**config.mk**
```make
export PLATFORM = ihp-sg13g2
export DESIGN_NAME = mode_selector
export DESIGN_NICKNAME = d
export VERILOG_FILES = /design/src/rtl/mode_selector.sv
export SDC_FILE = /design/constraint.sdc
export NUM_CORES = 1
export LEC_CHECK = 0
export CORE_AREA = 30 30 93 96
export CTS_CLUSTER_DIAMETER = 80
export DETAILED_ROUTE_END_ITERATION = 6
export DIE_AREA = 0 0 123 126
export DONT_BUFFER_PORTS = 1
export GPL_TIMING_DRIVEN = 0
export PLACE_DENSITY = 0.65
export SLEW_MARGIN = 10
export SYNTH_ARGS = -nofsm -noshare
export SYNTH_HDL_FRONTEND = slang
export SYNTH_SLANG_ARGS = --single-unit
```
**constraint.sdc**
```tcl
create_clock -name clk -period 1 [get_ports clk]
set_input_delay 0 -clock clk [delete_from_list [all_inputs] [get_ports clk]]
set_output_delay 0 -clock clk [all_outputs]
set_load 0.01 [all_outputs]
```
**src/rtl/mode_selector.sv**
```systemverilog
// -----------------------------------------------------------------------------
// mode_selector
//
// Turns one raw, bouncy push-button into the 2-bit animation mode bus.
// Signal path: synchroniser -> debouncer -> edge detect -> press classifier
// (short / long) -> registered mode.
//   - short press (released before LONG_CYCLES): mode advances, wrapping to 0
//   - long press  (held LONG_CYCLES):            mode returns to 0
// Every accepted event produces a one-cycle mode_change strobe in the same
// cycle mode_out takes its new value; releasing a long press is silent.
//
// Ports:
//   clk          system clock
//   rst          asynchronous, active-high reset
//   btn_in       raw push-button, active-high, asynchronous, may bounce
//   mode_out     current animation mode (registered)
//   mode_change  one-cycle pulse coincident with a mode_out update (registered)
//   btn_level    debounced button level (registered)
// -----------------------------------------------------------------------------
module mode_selector #(
    parameter int SYNC_STAGES = 2,
    parameter int DEB_CYCLES  = 16,
    parameter int LONG_CYCLES = 200,
    parameter int NUM_MODES   = 4
) (
    input  logic       clk,
    input  logic       rst,
    input  logic       btn_in,
    output logic [1:0] mode_out,
    output logic       mode_change,
    output logic       btn_level
);

    localparam int DEB_W  = $clog2(DEB_CYCLES + 1);
    localparam int HOLD_W = $clog2(LONG_CYCLES + 1);

    localparam logic [DEB_W-1:0]  DEB_LAST  = DEB_W'(DEB_CYCLES - 1);
    localparam logic [HOLD_W-1:0] HOLD_FIRE = HOLD_W'(LONG_CYCLES - 1);
    localparam logic [HOLD_W-1:0] HOLD_MAX  = HOLD_W'(LONG_CYCLES);
    localparam logic [1:0]        MODE_LAST = 2'(NUM_MODES - 1);

    typedef enum logic [1:0] {
        ST_IDLE      = 2'b00,
        ST_PRESSED   = 2'b01,
        ST_LONG_HELD = 2'b10
    } state_t;

    logic [SYNC_STAGES-1:0] sync_r;
    logic                   btn_s;
    logic                   stable_r;
    logic                   stable_d_r;
    logic [DEB_W-1:0]       deb_cnt_r;
    logic [HOLD_W-1:0]      hold_cnt_r;
    logic [HOLD_W-1:0]      hold_inc_s;
    state_t                 state_r;
    logic [1:0]             mode_r;
    logic                   mode_change_r;
    logic                   rise_s;
    logic                   fall_s;

    // Next mode with wrap after the last valid mode.
    function automatic logic [1:0] next_mode(input logic [1:0] cur);
        logic [1:0] nxt;
        if (cur >= MODE_LAST) begin
            nxt = 2'b00;
        end else begin
            nxt = cur + 2'b01;
        end
        return nxt;
    endfunction

    assign btn_s      = sync_r[SYNC_STAGES-1];
    assign rise_s     = stable_r & ~stable_d_r;
    assign fall_s     = ~stable_r & stable_d_r;
    assign hold_inc_s = hold_cnt_r + HOLD_W'(1);

    // Synchroniser chain: btn_in enters at bit 0 and leaves at the top bit.
    always_ff @(posedge clk or posedge rst) begin
        if (rst) begin
            sync_r <= {SYNC_STAGES{1'b0}};
        end else begin
            sync_r <= {sync_r[SYNC_STAGES-2:0], btn_in};
        end
    end

    // Debouncer: a new level is accepted only after DEB_CYCLES consecutive
    // disagreeing samples; any agreeing sample restarts the count.
    always_ff @(posedge clk or posedge rst) begin
        if (rst) begin
            stable_r   <= 1'b0;
            stable_d_r <= 1'b0;
            deb_cnt_r  <= {DEB_W{1'b0}};
        end else begin
            stable_d_r <= stable_r;
            if (btn_s != stable_r) begin
                if (deb_cnt_r == DEB_LAST) begin
                    stable_r  <= btn_s;
                    deb_cnt_r <= {DEB_W{1'b0}};
                end else begin
                    deb_cnt_r <= deb_cnt_r + DEB_W'(1);
                end
            end else begin
                deb_cnt_r <= {DEB_W{1'b0}};
            end
        end
    end

    // Press classifier and mode register. The long-press decision is taken
    // on the cycle the hold count steps onto LONG_CYCLES-1, so the mode clears
    // LONG_CYCLES-1 cycles after the debounced rise.
    always_ff @(posedge clk or posedge rst) begin
        if (rst) begin
            state_r       <= ST_IDLE;
            hold_cnt_r    <= {HOLD_W{1'b0}};
            mode_r        <= 2'b00;
            mode_change_r <= 1'b0;
        end else begin
            mode_change_r <= 1'b0;
            case (state_r)
                ST_IDLE: begin
                    if (rise_s) begin
                        hold_cnt_r <= HOLD_W'(1);
                        state_r    <= ST_PRESSED;
                    end else begin
                        hold_cnt_r <= {HOLD_W{1'b0}};
                        state_r    <= ST_IDLE;
                    end
                end
                ST_PRESSED: begin
                    if (fall_s) begin
                        mode_r        <= next_mode(mode_r);
                        mode_change_r <= 1'b1;
                        state_r       <= ST_IDLE;
                    end else if (stable_r) begin
                        hold_cnt_r <= hold_inc_s;
                        if (hold_inc_s >= HOLD_FIRE) begin
                            mode_r        <= 2'b00;
                            mode_change_r <= 1'b1;
                            state_r       <= ST_LONG_HELD;
                        end else begin
                            state_r <= ST_PRESSED;
                        end
                    end else begin
                        state_r <= ST_IDLE;
                    end
                end
                ST_LONG_HELD: begin
                    // Release after a long press is silent.
                    if (fall_s) begin
                        state_r <= ST_IDLE;
                    end else if (hold_cnt_r != HOLD_MAX) begin
                        hold_cnt_r <= hold_inc_s;
                        state_r    <= ST_LONG_HELD;
                    end else begin
                        hold_cnt_r <= hold_cnt_r;
                        state_r    <= ST_LONG_HELD;
                    end
                end
                default: begin
                    hold_cnt_r <= {HOLD_W{1'b0}};
                    state_r    <= ST_IDLE;
                end
            endcase
        end
    end

    assign mode_out    = mode_r;
    assign mode_change = mode_change_r;
    assign btn_level   = stable_r;

endmodule

```
Word-level counts from Yosys, hierarchy flattened
Index checks and enable logic that the tools add are counted.

storage, ports and cells
  register bits = 22
  output and inout port bits = 4

cells by class
  add/sub/neg operators = 3
  $lt $le $gt $ge = 2
  equality and inequality tests = 9
  multiplexer cells = 22
  bitwise operators = 4
  reduce and logical (&&, ||, !) cells = 6

operators with widths
  kind                                                                    count
  8-bit 2-to-1 mux                                                        4
  8-bit case mux with 3 select lines                                      1
  2-bit 2-to-1 mux                                                        8
  5-bit 2-to-1 mux                                                        2
  8-bit by 1-bit adder with 8-bit output (second input constant)          1
  8-bit >= comparator (second input constant)                             1
  2-bit inequality test (second input constant)                           4
  8-bit inequality test (second input constant)                           1
  1-bit 2-to-1 mux                                                        6
  2-bit case mux with 3 select lines                                      1
  5-bit by 1-bit adder with 5-bit output (second input constant)          1
  5-bit by 4-bit equality test with 1-bit output (second input constant)  1
  4-bit AND reduction                                                     1
  2-bit nonzero test                                                      2
  3-bit AND reduction                                                     1
  2-bit by 1-bit adder with 2-bit output (second input constant)          1
  1-bit AND                                                               2
  2-bit by 1-bit equality test with 1-bit output (second input constant)  1
  2-bit equality test (second input constant)                             1
  2-bit >= comparator (second input constant)                             1
  2-bit zero test                                                         1
  1-bit NOT                                                               2
  2-bit AND reduction                                                     1
  1-bit inequality test                                                   1

Logic depth before layout (Yosys ltp)
Gate-level depths: netlist of the first run.

  word-level depth = 6
  mapped depth = 5
  depth with buffers taken out = 4

Worst setup path after synthesis of the first run
OpenSTA, ideal clock, no wires.

  kind = reg-to-reg
  start = register state_r[0]
  end = register hold_cnt_r[0]
  arrival = 798 ps
  data required time = 878 ps
  setup slack = 80 ps
  cell stages (with the launch flop) = 5
  period minus slack after synthesis = 920 ps
  cell sequence = dfrbpq_1 > nand2b_1 > nor4_2 > a21o_2 > mux2_1

on the way
  cells in the longest elaborated chain, start to end = 3
  elaborated cells on any way between the ends = 9
  classes of those cells = eq/ne (6); mux (1); reduce/logical (2)

RTL lines
  element                                                                                RTL line  RTL
  from (decl)                                                                            55        state_t state_r;
  from (signal assigned)                                                                 113       state_r <= ST_IDLE;
  from (signal assigned)                                                                 123       state_r <= ST_PRESSED;
  from (signal assigned)                                                                 126       state_r <= ST_IDLE;
  2-bit equality test or 2-bit by 1-bit equality test with 1-bit output (tied branches)  119       case (state_r)
  2-bit inequality test (no line)                                                        -
  4-bit AND reduction (no line)                                                          -
  to (signal assigned)                                                                   114       hold_cnt_r <= {HOLD_W{1'b0}};
  to (signal assigned)                                                                   125       hold_cnt_r <= {HOLD_W{1'b0}};
  to (signal assigned)                                                                   135       hold_cnt_r <= hold_inc_s;
  to (decl)                                                                              53        logic [HOLD_W-1:0] hold_cnt_r;

Several ways; a longest one is shown, not always the timed one.
A chain may end at the register's enable or synchronous reset.

Worst setup path in the final report of the first run
  start = register state_r[1]
  end = register hold_cnt_r[4]

The elaborated chain is that of the path after synthesis.

==> flow_summary.toml, run 1 <==
[timing]
drv_slew = 0
period_needed_ns = 0.983
finClkSkew_ns = 0.00882
setup_tns_ns = 0
setup_viol = 0
drv_fanout = 0
worst_pin_slew_ns = 0.230
rsz0062_at_grt = "true"
setup_ws_ns = 0.0167
fin_hold_ws_ns = 0.181
period_share_pct = 98.3
final_hold_viol_count = 0
relSlewSlack_pct = 90.8
fmax_ghz = 1.02

[detailed_routing]
dr_wl_metal4_um = 94
post_drt_wl_per_cell_um = 23.4
ant_nets = 0
drt-metal2-wl_mm = 1.87
wl_metal3_mm = 1.34
routed_wl_mm = 3.30
drtIter0Drc = 70
via_per_inst = 6.37
drc = 0
drt_first_pass_iters = 4
vias = 898

[synth]
synthCells = 114
yosys.area.top_type_share_pct = 54.1
syn_nets = 117
synth_ff_type = "dfrbpq_1"
synth.avg_cell_area_um2 = 17.5
synth_cell_types = 29
yosys_warnings = 1
synth-seq-cells = 22
synth_top_cell_by_area = "dfrbpq_1"
synth_seq_area_share_pct = 54.1
syn_area_um2 = 1990
yosys-top-cells-area = "dfrbpq_1 54%, o21ai_1 5.0%, nor2_1 4.4%"

[setup_path]
r2r_slack_ns = 0.02
critPathLaunchType = "register"
arrival_ns = 1.06
critPathMaxFanout = 6
critPathMaxStageDelay_ns = 0.23
startpoint = "state_r[1]"
crit_chain = "nand2b_2 > a21oi_2 > buf_8 > a21o_2 > buf_1 > o21ai_1"
required_ns = 1.07
critical_path_class = "register to register"
r2r-start = "state_r[1]"
cp-end-kind = "register"
cpMaxStageDelayCell = "dfrbpq_2"

[clock_tree]
cts_root_buf = "buf_2"
clock-sinks = 22
clock_tree.buffer_depth = 2
clk_pin_slew_ns = 0.07
clkLatencyLatePin_ns = 0.20
cts-htree-levels = 2
cts_buffers = 5
cts_tree = "done"

[final_layout]
drive_above_1_share_pct = 21.3
multi_input_area_um2 = 885
final_cell_count_no_fill = 141
area_delta_synth_final_pct = 14.5
fill_cells = 214
finalInstanceArea_um2 = 2280
layout_common_cells = "15 x buf_1, 12 x nor2_1, 12 x dfrbpq_1"
layout_commonest_cell = "buf_1"
num-nets-final = 144
final_core_util_pct = 56.9
regArea_um2 = 1100
antenna_cells = 0

[global_route]
antenna_found_initial = 0
grt_max_degree = 9
grt-ovfl-total = 0
grt_pass1_vias = 806
grtUsageTotal_pct = 2.74
grt_pass1_wl_mm = 4.69

[placed_design]
port_buffers = 0
pre_cts_ws_ns = -0.175
gp_congestion = 0.475
place_inst = 120
hpwl_mm = 2.08
place_area_um2 = 2040

[die]
die-area_um2 = 15500
initial_core_util_pct = 49.7
die_width_um = 123
io_pins = 7
die_y_um = 126
coreArea_um2 = 4010
tap_cells = 0
rows = 17

[outcome]
status = "complete, no violations"

[job]
drv_cap = 0

[power]
ir_drop_mv = 2.74
power.leakage_nw = 121
p_total_mw = 1.51
power_density_nw_per_um2 = 664

[worst_hold_path]
min_path_type = "input pin to asynchronous set/reset pin"
## critical path: cells and delay by family, from the launching register on
family / cells / cell delay [ns]
buf+inv: 2 / 0.18
simple gates: 1 / 0.12
flops: 1 / 0.23
compound gates: 3 / 0.33
## cells by family (layout without fill, tap and decap cells)
family                 count (synthesis)  after routing  synth area share, %
AO/OA/AOI/OAI                         27             27                 14.1
XOR/XNOR                               5              5                 3.64
buffers and inverters                  9             36                 2.64
flip-flops                            22             22                 54.1
multiplexers                           2              2                 1.82
AND/OR/NAND/NOR                       49             49                 23.7
## registers in the layout (all words and copies together) (netlist names)
name / count
state_r: 2
btn_level: 1
sync_r: 2
hold_cnt_r: 8
mode_out: 2
mode_change: 1
stable_d_r: 1
deb_cnt_r: 5
## power by group
part / total [mW] / switching, mW / internal (mW)
registers: 1.21 / 0.00894 / 1.20
logic: 0.0299 / 0.0177 / 0.0121
clock network: 0.279 / 0.173 / 0.106
## area by class of cell
cell class / count / share of cell area (%)
clock buffer: 5 / 1.99
buffer: 1 / 0.398
multi-input combinational: 83 / 38.8
timing repair buffer: 20 / 8.35
clock inverter: 2 / 0.477
inverter: 8 / 1.91
sequential: 22 / 48.1
## synth_stat cells (3+ instances only)
cell	number
o21ai_1	11
inv_1	8
nand2_1	9
nor2_1	12
xnor2_1	3
a21o_1	3
nand3b_1	4
a21oi_1	7
nand3_1	4
dfrbpq_1	22
nand4_1	3
nor2b_1	4
## timing repair
action	4_1_cts	5_1_grt
endpoints found under the hold margin	1	0
endpoints found under the setup margin	12	7
resized for setup	10	11
hold buffers	1	0
pin swaps	2	2
setup buffers	3	10
## path summary, 6_finish.rpt
check | end | depth (start not counted)
max in group asynchronous | hold_cnt_r[0] | 2
setup reg to reg | hold_cnt_r[4] | 6
hold / removal | state_r[1] | 2
min in group clk | sync_r[0] | 1
hold reg to reg | sync_r[1] | 0
setup / recovery | hold_cnt_r[4] | 6
## per-layer routing
metal / track usage [%] / share of wire, %
Metal5: 0 / 0
Metal4: 0 / 2.8
Metal3: 4.37 / 40
Metal2: 6.90 / 57
Note: power is estimated with default switching activity, not from simulation.
==> run 2: changes to the inputs <==
--- a/config.mk
+++ b/config.mk
@@ -5,13 +5,15 @@
 export SDC_FILE = /design/constraint.sdc
 export NUM_CORES = 1
 export LEC_CHECK = 0
-export CORE_AREA = 30 30 93 96
+export CELL_PAD_IN_SITES_DETAIL_PLACEMENT = 0
+export CELL_PAD_IN_SITES_GLOBAL_PLACEMENT = 1
+export CORE_MARGIN = 30
+export CORE_UTILIZATION = 49
 export CTS_CLUSTER_DIAMETER = 80
 export DETAILED_ROUTE_END_ITERATION = 6
-export DIE_AREA = 0 0 123 126
 export DONT_BUFFER_PORTS = 1
 export GPL_TIMING_DRIVEN = 0
-export PLACE_DENSITY = 0.65
+export PLACE_DENSITY = 0.75
 export SLEW_MARGIN = 10
 export SYNTH_ARGS = -nofsm -noshare
 export SYNTH_HDL_FRONTEND = slang
==> flow_summary.toml, run 2 (same netlist as run 1, synthesis figures left out) <==
[outcome]
status = "complete, no violations"

[power]
ir_drop_mv = 4.24
power.leakage_nw = 109
power_density_nw_per_um2 = 664

[setup_path]
critPathMaxStageDelay_ns = 0.24
arrival_ns = 1.06
cpMaxStageDelayCell = "dfrbpq_2"
critPathMaxFanout = 7
cp-end-kind = "register"
crit_chain = "nand2b_2 > a21oi_2 > buf_8 > a21o_2 > mux2_1"
critPathLaunchType = "register"
critical_path_class = "register to register"
required_ns = 1.08

[die]
io_pins = 7
coreArea_um2 = 3830
die_width_um = 124
die_y_um = 124
initial_core_util_pct = 52.0
rows = 16
tap_cells = 0
die-area_um2 = 15300

[timing]
final_hold_viol_count = 0
period_share_pct = 97.4
fin_hold_ws_ns = 0.148
drv_fanout = 0
setup_ws_ns = 0.0258
fmax_ghz = 1.03
period_needed_ns = 0.974
rsz0062_at_grt = "true"
drv_slew = 0
finClkSkew_ns = 0.00310
relSlewSlack_pct = 90.7
worst_pin_slew_ns = 0.233
setup_viol = 0

[final_layout]
drive_above_1_share_pct = 19.4
final_core_util_pct = 59.8
largest_register = "hold_cnt_r"
antenna_cells = 0
largest_reg_flops = 8
num-nets-final = 147
layout_commonest_cell = "buf_1"
layout_common_cells = "19 x buf_1, 12 x nor2_1, 12 x dfrbpq_1"
area_delta_synth_final_pct = 15.1
reg_top3 = "hold_cnt_r (8), deb_cnt_r (5)"

[placed_design]
hpwl_mm = 2.09
pre_cts_ws_ns = -0.190
port_buffers = 0
gp_congestion = 0.477

[global_route]
grt_pass1_vias = 870
grt_pass1_wl_mm = 4.86
grt_max_degree = 9
grtUsageTotal_pct = 2.74
grt-ovfl-total = 0
antenna_found_initial = 0

[clock_tree]
clkLatencyLatePin_ns = 0.19
cts_root_buf = "buf_2"
clk_pin_slew_ns = 0.06
clock_tree.buffer_depth = 2
cts_buffers = 5
cts-htree-levels = 2
clock-sinks = 22
cts_tree = "done"

[detailed_routing]
vias = 903
routed_wl_mm = 3.05
drc = 0
drt_first_pass_iters = 4
drtIter0Drc = 50
via_per_inst = 6.27
post_drt_wl_per_cell_um = 21.2
ant_nets = 0

[worst_hold_path]
min_path_type = "input pin to asynchronous set/reset pin"

[job]
drv_cap = 0
==> run 2: metrics by stage <==
| stage | cells | power, mW | cell area (um2) | TNS (ns) |
|---|---|---|---|---|
| 6_report | 144 | 1.52 | 2290 | 0 |
| 5_1_grt | 144 | 1.57 | 2290 | -0.171 |
| 4_1_cts | 129 | 1.53 | 2160 | 0 |
| 3_5_place_dp | 120 | 1.25 | 2040 | -1.18 |
| 3_3_place_gp | 114 | 1.25 | 1990 | -0.156 |
| 2_1_floorplan | 114 | 1.24 | 1990 | 0 |
==> run 2: critical path, delay by kind of cell (launching register included) <==
| kind | cells | cell delay, ns |
|---|---|---|
| AND/OR/NAND/NOR | 1 | 0.14 |
| AO/OA/AOI/OAI | 2 | 0.22 |
| buffers and inverters | 1 | 0.11 |
| multiplexers | 1 | 0.16 |
| flip-flops | 1 | 0.24 |
==> run 2: timing repair <==
action	in CTS	in global routing
setup buffers	1	15
hold endpoints to repair	1	0
pin swaps	1	6
hold buffers	1	0
endpoints found under the setup margin	11	7
gates resized for setup	10	9
==> run 2: per-layer routing <==
layer	GRT usage [%]	share of wire, %	wire length [um]
Metal2	6.40	54	1630
Metal3	4.72	45	1380
Metal4	0	1.0	32
Metal5	0	0	0
==> run 2: layout make-up <==
cell class | count | area, um2
Sequential cell | 22 | 1100
Multi-Input combinational cell | 83 | 878
Clock buffer | 5 | 45.4
Clock inverter | 2 | 10.9
Timing Repair Buffer | 23 | 210
Inverter | 8 | 43.5
Buffer | 1 | 9.07
Fill cell | 195 | 1540
==> run 2: worst paths after layout <==
kind                       startpoint             to  slack [ns]  cells after the start
max                        state_r[1]  hold_cnt_r[0]        0.03                      5
min                               rst     stable_d_r        0.15                      2
min in group clk               btn_in      sync_r[0]        0.19                      1
max reg2reg                state_r[1]  hold_cnt_r[0]        0.03                      5
min reg2reg                 sync_r[0]      sync_r[1]        0.20                      0
max in group asynchronous         rst  hold_cnt_r[3]        0.55                      3
==> run 2: where the power goes <==
group / internal (mW) / switching [mW] / total, mW
Sequential: 1.20 / 0.00904 / 1.20
Clock: 0.106 / 0.182 / 0.288
Combinational: 0.0121 / 0.0178 / 0.0300
==> run 3: changes to the inputs <==
--- a/config.mk
+++ b/config.mk
@@ -8,12 +8,12 @@
 export CELL_PAD_IN_SITES_DETAIL_PLACEMENT = 0
 export CELL_PAD_IN_SITES_GLOBAL_PLACEMENT = 1
 export CORE_MARGIN = 30
-export CORE_UTILIZATION = 49
+export CORE_UTILIZATION = 34
 export CTS_CLUSTER_DIAMETER = 80
 export DETAILED_ROUTE_END_ITERATION = 6
 export DONT_BUFFER_PORTS = 1
 export GPL_TIMING_DRIVEN = 0
-export PLACE_DENSITY = 0.75
+export PLACE_DENSITY = 0.54
 export SLEW_MARGIN = 10
 export SYNTH_ARGS = -nofsm -noshare
 export SYNTH_HDL_FRONTEND = slang
==> flow_summary.toml, run 3 (same netlist as run 1, synthesis figures left out) <==
[outcome]
status = "complete, no violations"

[timing]
finClkSkew_ns = 0.00626
final_hold_viol_count = 0
period_needed_ns = 0.985
relSlewSlack_pct = 90.8
drv_slew = 0
worst_pin_slew_ns = 0.232
drv_fanout = 0
rsz0062_at_grt = "true"
fmax_ghz = 1.02
setup_tns_ns = 0
setup_viol = 0
period_share_pct = 98.5

[power]
combPwrFrac_pct = 1.8
power.leakage_nw = 217
pwr-share-seq_pct = 74.1
power.internal_mw = 1.40
swShare_pct = 14.0
switching_power_uw = 230
ir_drop_mv = 15.3
power.share.clock_pct = 24.1
power_density_nw_per_um2 = 687

[final_layout]
largest_register = "hold_cnt_r"
fill_cells = 371
largest_reg_flops = 8
num-nets-final = 156
antenna_cells = 0
layout_commonest_cell = "buf_1"
drive_above_1_share_pct = 18.3
final_cell_count_no_fill = 153
reg_top3 = "hold_cnt_r (8), deb_cnt_r (5)"
area_delta_synth_final_pct = 19.4
layout_common_cells = "28 x buf_1, 12 x nor2_1, 12 x dfrbpq_1"

[clock_tree]
clock_tree.buffer_depth = 2
cts-htree-levels = 2
cts_tree = "done"
cts_buffers = 5
clk_pin_slew_ns = 0.05
cts_root_buf = "buf_4"
clkLatencyLatePin_ns = 0.19
clock-sinks = 22

[global_route]
grt-ovfl-total = 0
antenna_found_initial = 0
grt_pass1_vias = 860
grt_max_degree = 9
grtUsageTotal_pct = 2.59
grt_pass1_wl_mm = 5.18

[setup_path]
crit_buf_inv = 1
critPathMaxStageDelay_ns = 0.20
arrival_ns = 1.06
critPathMaxFanout = 5
cpMaxStageDelayCell = "dfrbpq_2"
crit_family = "simple AND/OR/NAND/NOR gates"
reg2reg_depth = 5
cp-end-kind = "register"
r2r-start = "state_r[0]"
critical_path_class = "register to register"
required_ns = 1.08
crit_chain = "nand2b_2 > buf_1 > nor4_2 > a21o_2 > mux2_1"
r2r_end = "hold_cnt_r[0]"
r2r_slack_ns = 0.01
critPathLaunchType = "register"

[detailed_routing]
drt_first_pass_iters = 4
vias = 908
routed_wl_mm = 3.47
ant_nets = 0
post_drt_wl_per_cell_um = 22.7
drtIter0Drc = 55
drc = 0
via_per_inst = 5.93

[placed_design]
hpwl_mm = 2.32
place_inst = 120
port_buffers = 0
gp_congestion = 0.468

[die]
initial_core_util_pct = 34.7
die-area_um2 = 18600
tap_cells = 0
coreArea_um2 = 5730
io_pins = 7
rows = 20
die_width_um = 137
die_y_um = 137

[job]
drv_cap = 0

[worst_hold_path]
min_path_type = "input pin to asynchronous set/reset pin"
[run 3: cell types whose count changed in the layout (fill, tap and decap cells not counted)]
cell     before  now
buf_4         0    6
nor2b_2       1    0
a21oi_1       7    6
nor2b_1       3    4
buf_8         2    1
a21oi_2       1    2
buf_2         7    2
buf_1        19   28
[run 3: stage by stage]
step                      hold slack, ns  total power [mW]  util [%]  setup slack, ns  cell area (um2)
after floorplan                   0.0322              1.24         -           0.0804             1990
after global placement            0.0326              1.25      34.7          -0.0911             1990
after detailed placement          0.0328              1.25      35.5           -0.201             2040
after CTS                          0.194              1.66      39.0          0.00914             2240
after global routing               0.185              1.69      41.5          -0.0282             2380
final                              0.171              1.63      41.5           0.0150             2380
[run 3: metal layers]
metal / vias up / global-route usage [%] / routed length (um)
Metal1: 502 / - / -
Metal5: - / 0 / 0
Metal3: 5 / 4.49 / 1510
Metal4: 0 / 0 / 14
Metal2: 401 / 6.05 / 1950
[run 3: what timing repair did]
item                                   CTS  global route
endpoints found under the hold margin    1             0
setup endpoints to repair               13             6
hold buffers                             1             0
gates resized for setup                 11             7
setup buffers                            9            16
pin swaps                                2             4
[run 3: area by class of cell]
class | instances | area [um2] | area share (%)
flip-flops and latches | 22 | 1100 | 46.1
multi-input cells | 83 | 880 | 37.0
repair buffers | 32 | 267 | 11.2
clock buffers | 5 | 72.6 | 3.05
inverters | 8 | 43.5 | 1.83
clock inverters | 2 | 10.9 | 0.458
plain buffers | 1 | 9.07 | 0.381
[run 3: worst max-delay path by stage]
stage                        startpoint             to  slack, ns  cells after the start
after floorplan              state_r[0]  hold_cnt_r[0]       0.08                      4
after global placement    hold_cnt_r[0]    mode_out[1]      -0.09                      4
after detailed placement      btn_level  hold_cnt_r[0]      -0.20                      6
after CTS                    state_r[0]     state_r[1]      0.009                      9
after global routing         state_r[0]  hold_cnt_r[0]      -0.03                      5
final                        state_r[0]  hold_cnt_r[0]       0.01                      5
[run 3: power by group through the flow]
stage / clock, mW / sequential, mW / combinational, mW
2_1_floorplan: 0 / 1.22 / 0.0201
3_3_place_gp: 0 / 1.23 / 0.0250
3_5_place_dp: 0 / 1.23 / 0.0286
4_1_cts: 0.415 / 1.21 / 0.0313
5_1_grt: 0.441 / 1.21 / 0.0341
6_report: 0.393 / 1.21 / 0.0302
